$ cat src/rtl/data_mem_arbiter.sv
// Arbiter sharing one single-port synchronous data RAM between the CPU
// load/store port and a secondary peripheral master. The CPU wins by
// default; a starvation counter forces a peripheral grant after MAX_WAIT
// consecutive denied cycles. cpu_stall freezes the single-cycle core while
// its access is pending or its load data is still returning.
module data_mem_arbiter #(
  parameter int unsigned ADDR_W   = 32,
  parameter int unsigned DATA_W   = 32,
  parameter int unsigned MAX_WAIT = 4
) (
  input  logic              clk,
  input  logic              rst,
  input  logic              cpu_req,
  input  logic              cpu_we,
  input  logic [ADDR_W-1:0] cpu_addr,
  input  logic [DATA_W-1:0] cpu_wdata,
  output logic [DATA_W-1:0] cpu_rdata,
  output logic              cpu_stall,
  input  logic              per_valid,
  input  logic              per_we,
  input  logic [ADDR_W-1:0] per_addr,
  input  logic [DATA_W-1:0] per_wdata,
  output logic              per_ready,
  output logic              per_rvalid,
  output logic [DATA_W-1:0] per_rdata,
  output logic              mem_en,
  output logic              mem_we,
  output logic [ADDR_W-1:0] mem_addr,
  output logic [DATA_W-1:0] mem_wdata,
  input  logic [DATA_W-1:0] mem_rdata
);

  localparam int unsigned CNT_W = $clog2(MAX_WAIT + 1);

  typedef enum logic [1:0] {
    ST_IDLE   = 2'd0,
    ST_CPU_RD = 2'd1,
    ST_PER_RD = 2'd2
  } state_t;

  state_t           r_state;
  state_t           w_next_state;
  logic [CNT_W-1:0] r_starve_cnt;
  logic             w_cpu_live;
  logic             w_force;
  logic             w_per_gnt;
  logic             w_cpu_gnt;

  // Grant decision; a CPU load in its return cycle is already served.
  // Everything is gated by rst so outputs sit at reset values while held.
  always_comb begin
    w_cpu_live = rst && cpu_req && (r_state != ST_CPU_RD);
    w_force    = (r_starve_cnt == CNT_W'(MAX_WAIT));
    w_per_gnt  = rst && per_valid && (w_force || !w_cpu_live);
    w_cpu_gnt  = w_cpu_live && !w_per_gnt;
  end

  // State register: tracks which master has read data returning.
  always_ff @(posedge clk) begin
    if (!rst) begin
      r_state <= ST_IDLE;
    end else begin
      r_state <= w_next_state;
    end
  end

  // Next state depends only on this cycle's grant, so returns overlap new grants.
  always_comb begin
    w_next_state = ST_IDLE;
    if (w_cpu_gnt && !cpu_we) begin
      w_next_state = ST_CPU_RD;
    end else if (w_per_gnt && !per_we) begin
      w_next_state = ST_PER_RD;
    end
  end

  // Output decode: RAM mux, handshakes, stall and read-data steering.
  always_comb begin
    mem_en     = 1'b0;
    mem_we     = 1'b0;
    mem_addr   = '0;
    mem_wdata  = '0;
    per_ready  = w_per_gnt;
    cpu_stall  = w_cpu_live && !(w_cpu_gnt && cpu_we);
    per_rvalid = 1'b0;
    per_rdata  = '0;
    cpu_rdata  = '0;
    if (w_per_gnt) begin
      mem_en    = 1'b1;
      mem_we    = per_we;
      mem_addr  = per_addr;
      mem_wdata = per_wdata;
    end else if (w_cpu_gnt) begin
      mem_en    = 1'b1;
      mem_we    = cpu_we;
      mem_addr  = cpu_addr;
      mem_wdata = cpu_wdata;
    end
    if (rst && (r_state == ST_PER_RD)) begin
      per_rvalid = 1'b1;
      per_rdata  = mem_rdata;
    end
    if (rst && (r_state == ST_CPU_RD)) begin
      cpu_rdata = mem_rdata;
    end
  end

  // Starvation counter: consecutive cycles the peripheral waited unserved.
  always_ff @(posedge clk) begin
    if (!rst) begin
      r_starve_cnt <= '0;
    end else if (!per_valid || per_ready) begin
      r_starve_cnt <= '0;
    end else if (r_starve_cnt != CNT_W'(MAX_WAIT)) begin
      r_starve_cnt <= r_starve_cnt + CNT_W'(1);
    end
  end

endmodule

$ cat config.mk
export PLATFORM = asap7
export DESIGN_NAME = data_mem_arbiter
export DESIGN_NICKNAME = d
export VERILOG_FILES = /design/src/rtl/data_mem_arbiter.sv
export SDC_FILE = /design/constraint.sdc
export NUM_CORES = 1
export LEC_CHECK = 0
export BUFFER_PORTS_ARGS = -buffer_cell BUFx2_ASAP7_75t_R
export CELL_PAD_IN_SITES_DETAIL_PLACEMENT = 1
export CELL_PAD_IN_SITES_GLOBAL_PLACEMENT = 1
export CORE_MARGIN = 1
export CORE_UTILIZATION = 20
export CORNER = WC
export CTS_BUF_LIST = BUFx2_ASAP7_75t_R
export DETAILED_ROUTE_END_ITERATION = 8
export PLACE_DENSITY = 0.91
export SLEW_MARGIN = 5
export SYNTH_ARGS = -nofsm -noshare
export SYNTH_HDL_FRONTEND = slang
export SYNTH_SLANG_ARGS = --single-unit
$ cat constraint.sdc
# times in ps, capacitances in fF
create_clock -name clk -period 390 [get_ports clk]
set_input_delay 19.5 -clock clk [delete_from_list [all_inputs] [get_ports clk]]
set_output_delay 19.5 -clock clk [all_outputs]
set_load 3 [all_outputs]
Word-level counts from Yosys, hierarchy flattened
Cells that the tools add are included.
- order comparisons: 0
- multiplexer cells: 13
- bitwise operators: 1
- reductions and logical operators: 21
- eq/ne operators: 5
- shift-type cells: 0
- divide/modulo/power cells: 0
- add/subtract/negate cells: 1
- multiply operators: 0
- operators with widths (cell ; count):
    $mux 32 ; 6
    $logic_and 1x1->1 ; 11
    $logic_not 1->1 ; 6
    $mux 1 ; 6
    $reduce_or 2->1 ; 2
    $add 3x1->3 const B ; 1
    $eq 3x3->1 const B ; 1
    $ne 3x3->1 const B ; 1
    $eq 2x1->1 const B ; 1
    $eq 2x2->1 const B ; 1
    $logic_or 1x1->1 ; 2
    $mux 2 ; 1
    $ne 2x1->1 const B ; 1
    $not 1->1 ; 1
- memories: 0
- bits in latches: 0
- input bits: 166
- register bits after elaboration: 5
- ROM bits: 0
- output and inout port bits: 133
- RAM bits: 0
- logic and storage cells: 44

Longest topological paths before layout
Gate-level depths: netlist of run 1.
- depth in word-level cells: 10
- depth in mapped cells: 8

Worst setup path before layout of run 1
Ideal clock, no wire load.
- kind: reg2out
- from: reg r_starve_cnt[0]
- to: out mem_addr[0]
- slack: 12.3 ps
- stages on the path, launching flop included: 8
- required time: 370.5 ps
- buffers on the path: 3
- data arrival time: 358.2 ps
- cells stage by stage: DFFHQNx1 > INVx1 > OR4x1 > AND2x4 > BUFx12f > BUFx12f > AO32x1 > BUFx3
- cells in the longest elaborated chain, start to end: 7
- ends and longest elaborated chain (what ; line ; source):
    from (decl) ; 43 ; logic [CNT_W-1:0] r_starve_cnt;
    from (signal assigned) ; 115 ; r_starve_cnt <= r_starve_cnt + CNT_W'(1);
    $eq 3x3->1 * ; 53 ; w_force = (r_starve_cnt == CNT_W'(MAX_WAIT));
    $logic_or 1x1->1 * ; 54 ; w_per_gnt = rst && per_valid && (w_force || !w_cpu_live);
    $logic_and 1x1->1 * ; 54 ;
    $logic_not 1->1 ; 55 ; w_cpu_gnt = w_cpu_live && !w_per_gnt;
    $logic_and 1x1->1 ; 55 ;
    $mux 32 ; 93 ; end else if (w_cpu_gnt) begin
    $mux 32 * ; 88 ; if (w_per_gnt) begin
    to (decl) ; 28 ; output logic [ADDR_W-1:0] mem_addr,
Every way passes the cells marked *; elsewhere a longest branch is shown, timed or not.

Worst setup path after layout of run 1
- from: reg r_starve_cnt[1]
- to: out mem_wdata[6]
- cells in the longest elaborated chain, start to end: 7
- ends and longest elaborated chain (what ; line ; source):
    $eq 3x3->1 * ; 53 ;
    $logic_or 1x1->1 * ; 54 ;
    $logic_and 1x1->1 * ; 54 ;
    $logic_not 1->1 ; 55 ;
    $logic_and 1x1->1 ; 55 ;
    $mux 32 ; 93 ;
    $mux 32 * ; 88 ;
    to (decl) ; 29 ; output logic [DATA_W-1:0] mem_wdata,
Marked as above.

==> results of run 1 <==
cell type report:
class	instances	share of cell area
Multi-Input combinational cell	160	0.3677
Sequential cell	5	0.03211
Tap cell	82	0.05267
Timing Repair Buffer	314	0.5344
Clock buffer	4	0.006423
Inverter	6	0.006744
state kept, by name, indices dropped and copies added (netlist names):
signal        cells
r_state           2
r_starve_cnt      3
logic make-up (layout without fill, tap and decap cells):
group / count (synthesis) / in the layout / share of synthesized area
buffers and inverters: 99 / 324 / 0.3471
AND/OR/NAND/NOR: 82 / 90 / 0.2805
AO/OA/AOI/OAI: 68 / 68 / 0.3040
flip-flops: 5 / 5 / 0.05599
XOR/XNOR: 2 / 2 / 0.01232
per-stage QoR:
stage / util / instance area [um^2] / setup WS [ps] / total power [uW]
finish: 0.3617 / 45.40 / -24.46 / 109.5
global placement: 0.3382 / 42.46 / 15.42 / 87.96
CTS: 0.3497 / 43.90 / -24.83 / 106.8
global route: 0.3617 / 45.40 / -37.47 / 113.7
detailed placement: 0.3382 / 42.46 / 10.52 / 89.20
floorplan: - / 26.04 / 12.25 / 67.18
worst register-to-register path, stage by stage, from the launching register on:
cell	delay, ps
DFFHQNx1	85
INVx2	25
OR3x1	55
NAND2x2	31
BUFx3	59
AND3x1	47
metal layers:
| metal | global-route usage | wire length (um) |
|---|---|---|
| M2 | 0.1509 | 456 |
| M3 | 0.1522 | 599 |
| M4 | 0.05082 | 221 |
| M5 | 0.05007 | 148 |
| M6 | 0 | 0 |
| M7 | 0 | 0 |
synth_stat cells:
library cell,n
XOR2x2,1
INVx1,4
AND2x2,67
INVx2,2
OR4x1,1
OR3x1,2
AND3x1,7
AND2x4,1
XNOR2x2,1
NAND2x2,1
NAND2x1,2
OA211x2,1
BUFx2,32
OA21x2,1
AO32x1,65
BUFx3,54
BUFx12f,6
OR2x2,1
DFFHQNx1,5
BUFx4f,1
OAI21x1,1
worst min path at each step:
stage            from    endpoint  slack, ps  cells after the start
2_1_floorplan  cpu_we  r_state[0]         28                      2
3_3_place_gp   per_we  r_state[1]         58                      3
3_5_place_dp   per_we  r_state[1]         58                      3
4_1_cts        per_we  r_state[1]          1                      3
5_1_grt        per_we  r_state[1]          1                      3
6_report       per_we  r_state[1]          1                      3
power groups by stage:
| stage | registers [uW] | clock network, uW | logic, uW |
|---|---|---|---|
| detailed placement | 12.9 | 0 | 76.3 |
| global route | 12.5 | 13.6 | 87.6 |
| floorplan | 12.9 | 0 | 54.3 |
| finish | 12.5 | 12.7 | 84.3 |
| global placement | 12.9 | 0 | 75.1 |
| CTS | 12.5 | 12.8 | 81.4 |
timing repair:
item | in CTS | in global routing
cloned | 1 | 7
setup buffers | 0 | 4
endpoints found under the setup margin | 66 | 66
pin swaps | 0 | 10
gates resized for setup | 67 | 8
cells in the final DEF, fill, tap and decap left out, types with 2 or more instances in the layout:
master	count
AND2x2	68
AND2x4	5
AND2x6	2
AND3x1	7
AO32x1	65
BUFx2	246
BUFx3	68
BUFx6f	2
DFFHQNx1	5
INVx1	3
INVx2	3
NAND2x1	2
OR3x1	2
OR4x2	2
==> flow_summary.rst, run 1 <==
.. list-table::
   :header-rows: 1

   * - Metric
     - Value
   * - Run status
     - complete, but fails checks
   * - Violations in the final reports
     - setup timing
   * - Number of cells traversed by the worst register-to-register path
     - 5
   * - Worst endpoint data arrival time
     - 395 ps
   * - Net switching component of the power
     - 42.97 uW
   * - First-pass GRT wire length
     - between 1.5 and 2 mm
   * - Vias in the first global route
     - roughly 3700
   * - Classification of the worst-slack hold path
     - input pin to flop
   * - Post-route ant nets
     - 0
   * - Number of vias per cell
     - 6.427
   * - Worst reg2reg path startpoint
     - r_starve_cnt[0]
   * - Routed WL per cell
     - between 2 and 2.5 um
   * - Worst Path Buf+Inv
     - 2
   * - Series of cell instances along the critical path
     - INVx2 -> OR4x2 -> AND2x2 -> AO32x1 -> BUFx3
   * - Fraction of power spent switching nets
     - 0.3923
   * - Flip-flop and latch count after synthesis
     - 5
   * - Worst Path Max Fanout
     - 8
   * - # rows
     - 41
   * - Worst path max stage delay
     - between 90 and 100 ps
   * - Critical path class
     - flop to output port
   * - Number of placed instances with taps included
     - 555
   * - Count of distinct cell types in the synthesized netlist
     - 21
   * - Number of maximum-capacitance violations
     - 0
   * - Critical Path Start Type
     - flop
   * - Antenna diode count
     - 0
   * - Mean area per synthesized cell
     - 0.1017 um^2
   * - Setup Skew
     - roughly 3.1 ps
   * - Crit-path slowest cell
     - OR4x2
   * - Headroom to the max-slew limit
     - 0.6537
   * - Synthesized net count
     - 422
   * - Start point of the critical path
     - r_starve_cnt[1]
   * - Transition at the pin with the smallest max-transition slack
     - 110.8 ps
   * - Capture point of the worst path
     - mem_wdata[6]
   * - H-tree depth
     - 1
   * - Number of detailed-routing iterations run before antenna repair
     - 4
   * - Reg-to-reg slack, setup
     - between 60 and 70 ps
   * - Aggregate negative setup slack
     - -1197 ps
   * - Net total in the final layout
     - 656
   * - Critical Path Stages
     - 5
   * - Clock sink total
     - 5
   * - Post-synthesis cell type with the largest combined area
     - AO32x1
   * - Clock tree from TritonCTS
     - built
   * - I/O Pins
     - 299
   * - Leakage
     - between 0.7 and 0.8 uW
   * - Areal power density over the cells
     - 2413 mW/mm^2
   * - Portion of total power attributed to the clock network
     - 0.116
   * - P_int
     - 65.80 uW
   * - Drt first-iter violations
     - 109
   * - Post-layout worst setup margin
     - -24.46 ps
   * - Synth Instances
     - 256
   * - Crit path time final
     - 414.5 ps
   * - Non-filler instance count after layout
     - 571
   * - Number of slew-limit violations in the final report
     - 0
   * - Post-CTS Hold Buffers
     - 0
   * - Fill cell count
     - ~880
   * - Share of the yosys chip area belonging to registers
     - 0.05599
   * - Num CTS Buffers
     - 3
   * - IO buf count
     - 298
   * - Element type at the critical path end
     - output port
   * - Worst r2r dst
     - r_state[1]
   * - Post-synthesis to final-layout area growth
     - 74.36%
   * - Count of vias placed by the detailed router
     - ~3700
   * - Starting utilization of the core area
     - 0.2074
   * - WL final
     - 1.425 mm
   * - Vertical extent of the die
     - 13.41 um
   * - Clock tree root driver cell
     - BUFx2
   * - Remaining global-route overflow
     - 0
   * - Die Area
     - 179.8 um^2
   * - Largest cells by area after synthesis
     - AO32x1 (29%), AND2x2 (23%), BUFx3 (18%), BUFx2 (9.0%), BUFx12f (6.0%)
   * - Peak supply drop
     - ~0.00052 V
   * - Ratio of cells with drive above 1 in the final layout
     - 0.8262
   * - Flip-flop and latch area
     - 1.458 um^2
   * - Clock edge transition at the registers on the reported setup and hold paths
     - 18 ps
   * - Area inside the core boundary
     - 125.5 um^2
   * - DRC violation count after routing
     - 0
   * - Endpoint required time on the critical path
     - 371 ps
   * - Combined global-route utilization of all metal layers
     - 0.08146
   * - Hold slack
     - just over 1 ps
   * - Horiz. Die Dim
     - about 13 um
   * - Detailed placer's ending HPWL
     - approximately 1.1 mm
   * - Clock Latency Late Sink
     - 52 ps
   * - Cell area after synthesis
     - approximately 26 um^2
   * - Gpl congestion
     - 0.5910
   * - Yosys warns
     - 1
   * - Multi-input combinational cell area
     - 16.69 um^2
   * - Pin count of the biggest net entering global routing
     - 47
   * - Combinational group share of total power
     - 0.769
   * - Deepest clock path buffer count
     - 2
   * - Portion of the clock cycle consumed by the worst path in the final layout
     - 1.063
   * - Fraction of synthesized cell area taken by the top area cell type
     - 0.2912
   * - Top achievable clock speed
     - 2413 MHz
   * - Unrepaired setup endpoints after global routing
     - yes
   * - Worst path top cell family by delay
     - simple AND/OR/NAND/NOR gates
   * - Hold Violations, Final
     - 0
   * - Setup violation total in the final timing report
     - 67
   * - Share of total power in sequential cells
     - 0.114
No activity file was read; power rests on OpenSTA's default activity.
==> inputs of run 2 (changes only) <==
- PLACE_DENSITY: 0.91 -> default
- PLACE_DENSITY_LB_ADDON: default -> 0.1
==> flow_summary.rst, run 2 (synthesized netlist as in run 1, its figures left out) <==
.. list-table::
   :header-rows: 1

   * - Metric
     - Value
   * - Deepest clock path buffer count
     - 2 (unchanged)
   * - Gpl congestion
     - 0.5748 (-2.7%)
   * - Number of flip-flops in the largest register
     - 3 (unchanged)
   * - Setup violation total in the final timing report
     - 65 (-3.0%)
   * - Element type at the critical path end
     - output port
   * - Detailed placer's ending HPWL
     - 1.100 mm (-2.4%)
   * - Worst Path Max Fanout
     - 25 (+17)
   * - Clock sink total
     - 5 (unchanged)
   * - Net switching component of the power
     - 42.41 uW (-1.3%)
   * - Violations in the final reports
     - setup timing
   * - Critical Path Start Type
     - flop
   * - Combinational group share of total power
     - 0.770 (about the same)
   * - Headroom to the max-slew limit
     - 0.5402 (-0.1135)
   * - Vertical extent of the die
     - 13.41 um (unchanged)
   * - Post-synthesis to final-layout area growth
     - 73.07%
   * - Transition at the pin with the smallest max-transition slack
     - 147.1 ps (+36.32 ps)
   * - Portion of total power attributed to the clock network
     - 0.113 (-0.003)
   * - P_int
     - 63.92 uW (-2.9%)
   * - Crit path time final
     - 415.4 ps (+0.9590 ps)
   * - Hold slack
     - 19.77 ps (+18.75 ps)
   * - Post-layout worst setup margin
     - -25.42 ps (-0.9590 ps)
   * - Horiz. Die Dim
     - 13.41 um (unchanged)
   * - Net total in the final layout
     - 655 (-0.15%)
   * - Clock edge transition at the registers on the reported setup and hold paths
     - 23 ps (+5 ps)
   * - Number of vias per cell
     - 6.298 (-2.0%)
   * - Worst endpoint data arrival time
     - 396 ps (about the same)
   * - Number of detailed-routing iterations run before antenna repair
     - 4 (unchanged)
   * - Remaining global-route overflow
     - 0 (unchanged)
   * - Global route hottest layer
     - M3
   * - Areal power density over the cells
     - 2376 mW/mm^2 (-1.5%)
   * - Non-filler instance count after layout
     - 570 (-0.18%)
   * - Antenna diode count
     - 0 (unchanged)
   * - Biggest regs
     - r_starve_cnt x3, r_state x2
   * - Ratio of cells with drive above 1 in the final layout
     - 0.8217 (-0.004455)
   * - Fin area
     - 45.07 um^2 (-0.74%)
   * - Pin count of the biggest net entering global routing
     - 72 (+53%)
   * - Clock tree root driver cell
     - BUFx2
   * - Post-Place Worst Slack
     - 36.18 ps (+25.66 ps)
   * - Classification of the worst-slack hold path
     - input pin to flop
   * - WL final
     - 1.302 mm (-8.6%)
   * - DRC violation count after routing
     - 0 (unchanged)
   * - Commonest cells after routing, fill and taps aside
     - BUFx2 (266), AND2x2 (67), AO32x1 (65), BUFx3 (46), BUFx6f (8)
   * - Setup Skew
     - 4.377 ps (+1.272 ps)
   * - Unrepaired setup endpoints after global routing
     - yes
   * - Starting utilization of the core area
     - 0.2074 (unchanged)
   * - M3 track demand over resource in global routing
     - 0.1503 (-0.001879)
   * - Instance area at placement
     - 42.94 um^2 (+1.1%)
   * - # rows
     - 41 (unchanged)
   * - Hold Violations, Final
     - 0 (unchanged)
   * - Number of slew-limit violations in the final report
     - 0 (unchanged)
   * - Leakage
     - 0.7570 uW (-1.6%)
   * - Endpoint required time on the critical path
     - 371 ps (about the same)
   * - Vias in the first global route
     - 3525 (-3.5%)
   * - Die Area
     - 179.8 um^2 (unchanged)
   * - Share of total power in sequential cells
     - 0.116 (+0.002)
   * - Count of vias placed by the detailed router
     - 3590 (-2.2%)
   * - IO buf count
     - 298 (unchanged)
   * - Clock tree from TritonCTS
     - built
   * - Clock Latency Late Sink
     - 54 ps (+2 ps)
   * - Number of placed instances with taps included
     - 559 (+0.72%)
   * - Num CTS Buffers
     - 3 (unchanged)
   * - Routed WL per cell
     - 2.284 um (-8.5%)
   * - Run status
     - complete, but fails checks
   * - Portion of the clock cycle consumed by the worst path in the final layout
     - 1.065 (+0.002459)
   * - Global-route M4 utilization
     - 0.05573 (+0.004904)
   * - I/O Pins
     - 299 (unchanged)
   * - Post-route ant nets
     - 0 (unchanged)
   * - Most flop-heavy register
     - r_starve_cnt
   * - Most frequent standard cell in the layout excluding fill and tap cells
     - BUFx2
   * - Peak supply drop
     - 0.0006962 V (+34%)
   * - H-tree depth
     - 1 (unchanged)
   * - M2 Track Usage GR
     - 0.1438 (-0.007099)
   * - Fill cell count
     - 908 (+3.7%)
   * - Critical path class
     - flop to output port
   * - Drt first-iter violations
     - 90 (-17%)
   * - Combined global-route utilization of all metal layers
     - 0.08132 (-0.0001434)
   * - Fraction of power spent switching nets
     - 0.3961 (+0.003800)
   * - Area inside the core boundary
     - 125.5 um^2 (unchanged)
   * - Number of maximum-capacitance violations
     - 0 (unchanged)
   * - Top achievable clock speed
     - 2407 MHz (-0.23%)
   * - First-pass GRT wire length
     - 1.869 mm (-1.1%)
[run 2: changes by cell type in the layout (fill, tap and decap cells not counted), sizes merged]
cell | before | now
INV | 6 | 7
OR4 | 2 | 1
BUF | 318 | 324
AND2 | 75 | 68
[run 2: final timing paths]
kind	end	cells after the start	startpoint	slack (ps)
hold reg to reg	r_starve_cnt[2]	3	r_starve_cnt[0]	126
setup reg to reg	r_state[1]	5	r_state[1]	70
setup / recovery	mem_addr[17]	6	r_starve_cnt[1]	-25
hold / removal	r_state[1]	4	per_we	20
[run 2: final cells by class]
cell class,count,area [um^2],area share
Multi-Input combinational cell,152,15.54,0.3449
Sequential cell,5,1.458,0.03235
Clock buffer,3,0.2187,0.004853
Inverter,6,0.2916,0.006470
Timing Repair Buffer,321,25.11,0.5571
Clock inverter,1,0.05832,0.001294
Tap cell,82,2.391,0.05306
[run 2: layer usage]
metal  part of all wire  up-vias  wire (um)
M1                    -     1342          -
M3                 0.43      375        560
M2                 0.30     1693        393
M6                    0        0          0
M4                 0.14      176        187
M7                    0        -          0
M5                 0.12        4        160
[run 2: critical path, cell delays in order, from the launching register on]
cell and delay [ps]:
DFFHQNx1 86, INVx2 19, OR4x1 67, AND2x4 42, BUFx12f 34, AO32x1 51
BUFx3 35
[run 2: through the flow]
stage / power, uW / setup TNS, ps / utilization
global route: 111.9 / -2317 / 0.3590
CTS: 106.1 / -1238 / 0.3527
finish: 107.1 / -1272 / 0.3590
detailed placement: 89.96 / 0 / 0.3420
global placement: 89.47 / 0 / 0.3420
floorplan: 67.18 / 0 / -
[run 2: power by group through the flow]
stage          Sequential, uW  Combinational, uW  Clock (uW)
6_report                 12.5               82.5        12.1
5_1_grt                  12.5               86.2        13.2
4_1_cts                  12.5               81.3        12.3
3_5_place_dp             12.9               77.1           0
3_3_place_gp             12.8               76.6           0
2_1_floorplan            12.9               54.3           0
[run 2: what timing repair did]
action	CTS	global route
resized for setup	49	14
setup buffers	0	3
hold endpoints to repair	1	1
pin swaps	1	1
hold buffers	1	1
setup endpoints to repair	66	129
cloned	1	1
==> inputs of run 3 (changes only) <==
==> constraint.sdc (replaced) <==
# times in ps, capacitances in fF
create_clock -name clk -period 390 [get_ports clk]
set_input_delay 78 -clock clk [delete_from_list [all_inputs] [get_ports clk]]
set_output_delay 78 -clock clk [all_outputs]
set_load 3 [all_outputs]
==> flow_summary.rst, run 3 (synthesized netlist as in run 1, its figures left out) <==
.. list-table::
   :header-rows: 1

   * - Metric
     - Value
   * - Run status
     - complete, but fails checks
   * - Violations in the final reports
     - setup timing
   * - Worst Path Max Fanout
     - 9 (-64%)
   * - Clock tree from TritonCTS
     - built
   * - Clock Latency Late Sink
     - 55 ps (about the same)
   * - Reg-to-reg slack, setup
     - 58 ps (-12 ps)
   * - First-pass GRT wire length
     - 2.283 mm (+22%)
   * - Post-layout worst setup margin
     - -90.41 ps (-64.99 ps)
   * - Transition at the pin with the smallest max-transition slack
     - 61.83 ps (-85.31 ps)
   * - Worst hold path startpoint
     - per_we
   * - Hold Violations, Final
     - 0 (unchanged)
   * - Net total in the final layout
     - 681 (+4.0%)
   * - Number of slew-limit violations in the final report
     - 0 (unchanged)
   * - Num CTS Buffers
     - 3 (unchanged)
   * - Non-filler instance count after layout
     - 596 (+4.6%)
   * - Flip-flop and latch area
     - 1.458 um^2 (unchanged)
   * - Number of flip-flops in the largest register
     - 3 (unchanged)
   * - WL final
     - 1.622 mm (+25%)
   * - Fin area
     - 58.79 um^2 (+30%)
   * - Element type at the critical path end
     - output port
   * - Deepest clock path buffer count
     - 2 (unchanged)
   * - Die Area
     - 179.8 um^2 (unchanged)
   * - Clock sink total
     - 5 (unchanged)
   * - Top achievable clock speed
     - 2082 MHz (-14%)
   * - Routed WL per cell
     - 2.721 um (+19%)
   * - Setup Skew
     - 4.531 ps (+0.1534 ps)
   * - Hold path cells
     - 3 (-1)
   * - # rows
     - 41 (unchanged)
   * - Detailed placer's ending HPWL
     - 1.166 mm (+6.0%)
   * - Hold-critical path endpoint
     - r_state[1]
   * - Commonest cells after routing, fill and taps aside
     - BUFx2 (178), BUFx6f (89), BUFx3 (74), AND2x4 (66), AO32x1 (65)
   * - Drt first-iter violations
     - 77 (-14%)
   * - Remaining global-route overflow
     - 0 (unchanged)
   * - Fill cell count
     - 888 (-2.2%)
   * - Horiz. Die Dim
     - 13.41 um (unchanged)
   * - Series of cell instances along the critical path
     - INVx2 -> BUFx3 -> OR3x1 -> NAND2x2 -> BUFx6f -> BUFx12f -> AO32x1 -> BUFx3
   * - Number of maximum-capacitance violations
     - 0 (unchanged)
   * - Peak supply drop
     - 0.0005674 V (-18%)
   * - Total power
     - 127.7 uW (+19%)
   * - Critical path class
     - flop to output port
   * - Worst Path Buf+Inv
     - 5 (+2)
   * - Pin count of the biggest net entering global routing
     - 25 (-65%)
   * - Aggregate negative setup slack
     - -7427 ps (-6155 ps)
   * - Areal power density over the cells
     - 2172 mW/mm^2 (-8.6%)
   * - Endpoint required time on the critical path
     - 312 ps (-58 ps)
   * - Worst path top cell family by delay
     - buffers and inverters
   * - Most frequent standard cell in the layout excluding fill and tap cells
     - BUFx2
   * - Clock edge transition at the registers on the reported setup and hold paths
     - 18 ps (-4 ps)
   * - Leakage
     - 1.363 uW (+80%)
   * - Instance area at placement
     - 44.50 um^2 (+3.6%)
   * - Worst path max stage delay
     - 85 ps (about the same)
   * - Worst r2r dst
     - r_state[1]
   * - Number of detailed-routing iterations run before antenna repair
     - 4 (unchanged)
   * - Critical Path Start Type
     - flop
   * - Worst endpoint data arrival time
     - 402 ps (+6 ps)
   * - I/O Pins
     - 299 (unchanged)
   * - Number of placed instances with taps included
     - 573 (+2.5%)
   * - H-tree depth
     - 1 (unchanged)
   * - Gpl congestion
     - 0.5757 (+0.16%)
   * - Headroom to the max-slew limit
     - 0.8068 (+0.2666)
   * - Starting utilization of the core area
     - 0.2074 (unchanged)
   * - Post-route ant nets
     - 0 (unchanged)
   * - Crit-path slowest cell
     - DFFHQNx1
   * - Area inside the core boundary
     - 125.5 um^2 (unchanged)
   * - IO buf count
     - 298 (unchanged)
   * - DRC violation count after routing
     - 0 (unchanged)
   * - Ratio of cells with drive above 1 in the final layout
     - 0.8385 (+0.01680)
   * - Crit path time final
     - 480.4 ps (+64.99 ps)
   * - Post-synthesis to final-layout area growth
     - 125.8%
   * - Vias in the first global route
     - 3996 (+13%)
   * - Biggest regs
     - r_starve_cnt x3, r_state x2
   * - Setup violation total in the final timing report
     - 132 (+100%)
   * - Most flop-heavy register
     - r_starve_cnt
   * - Vertical extent of the die
     - 13.41 um (unchanged)
   * - Number of vias per cell
     - 6.460 (+2.6%)
   * - Multi-input combinational cell area
     - 19.57 um^2 (+26%)
   * - Antenna diode count
     - 0 (unchanged)
   * - Portion of the clock cycle consumed by the worst path in the final layout
     - 1.232 (+0.1666)
   * - Number of cells traversed by the worst register-to-register path
     - 7 (+2)
   * - Combined global-route utilization of all metal layers
     - 0.1028 (+0.02151)
   * - Count of vias placed by the detailed router
     - 3850 (+7.2%)
   * - CP dominant cell by count
     - BUFx3
   * - Clock tree root driver cell
     - BUFx2
   * - Unrepaired setup endpoints after global routing
     - yes
   * - Classification of the worst-slack hold path
     - input pin to flop
   * - Worst reg2reg path startpoint
     - r_starve_cnt[1]
-- run 3: layout make-up --
cell class | instances | area share
well taps | 82 | 0.04067
repair buffers | 347 | 0.5913
multi-input cells | 152 | 0.3328
flip-flops and latches | 5 | 0.02480
inverters | 6 | 0.005456
clock buffers | 4 | 0.004960
-- run 3: power breakdown --
| group | internal, uW | switching [uW] |
|---|---|---|
| clock | 7.99 | 5.60 |
| sequential | 12.3 | 0.181 |
| combinational | 57.4 | 42.8 |
| total | 77.7 | 48.6 |
-- run 3: worst reg2reg max path: cells and delay by family (launching register included) --
family                 cells  stage delay [ps]
buffers and inverters      4              116
AND/OR/NAND/NOR            3              114
flip-flops                 1               85
-- run 3: layer usage --
metal | up-vias | wire (um) | track usage
M7 | - | 0 | 0
M6 | 0 | 0 | 0
M5 | 0 | 197 | 0.06893
M4 | 183 | 181 | 0.05595
M3 | 378 | 784 | 0.2176
M2 | 1895 | 457 | 0.1630
M1 | 1394 | - | -
-- run 3: worst max-delay path by stage --
stage                          startpoint            to  slack, ps  cells past startpoint
final                     r_starve_cnt[1]  mem_addr[12]        -90                      8
after global routing      r_starve_cnt[1]  mem_addr[15]       -105                      8
after global placement                rst   mem_addr[4]        -42                      7
after detailed placement              rst   mem_addr[6]        -43                      7
after floorplan           r_starve_cnt[0]   mem_addr[0]        -46                      7
after CTS                 r_starve_cnt[1]   mem_addr[6]        -86                      8
-- run 3: timing repair --
item	CTS	global route
endpoints found under the setup margin	133	133
hold endpoints to repair	0	0
cloned	12	0
pin swaps	26	23
resized for setup	313	26
hold buffers	0	0
setup buffers	7	6
-- run 3: stage by stage --
step                utilization  worst slack (ps)  hold slack (ps)
CTS                      0.4585            -85.87            57.04
global placement         0.3545            -41.54            116.6
detailed placement       0.3545            -43.10            116.6
global route             0.4683            -105.5            59.10
floorplan                     -            -46.06            86.90
finish                   0.4683            -90.41            58.76
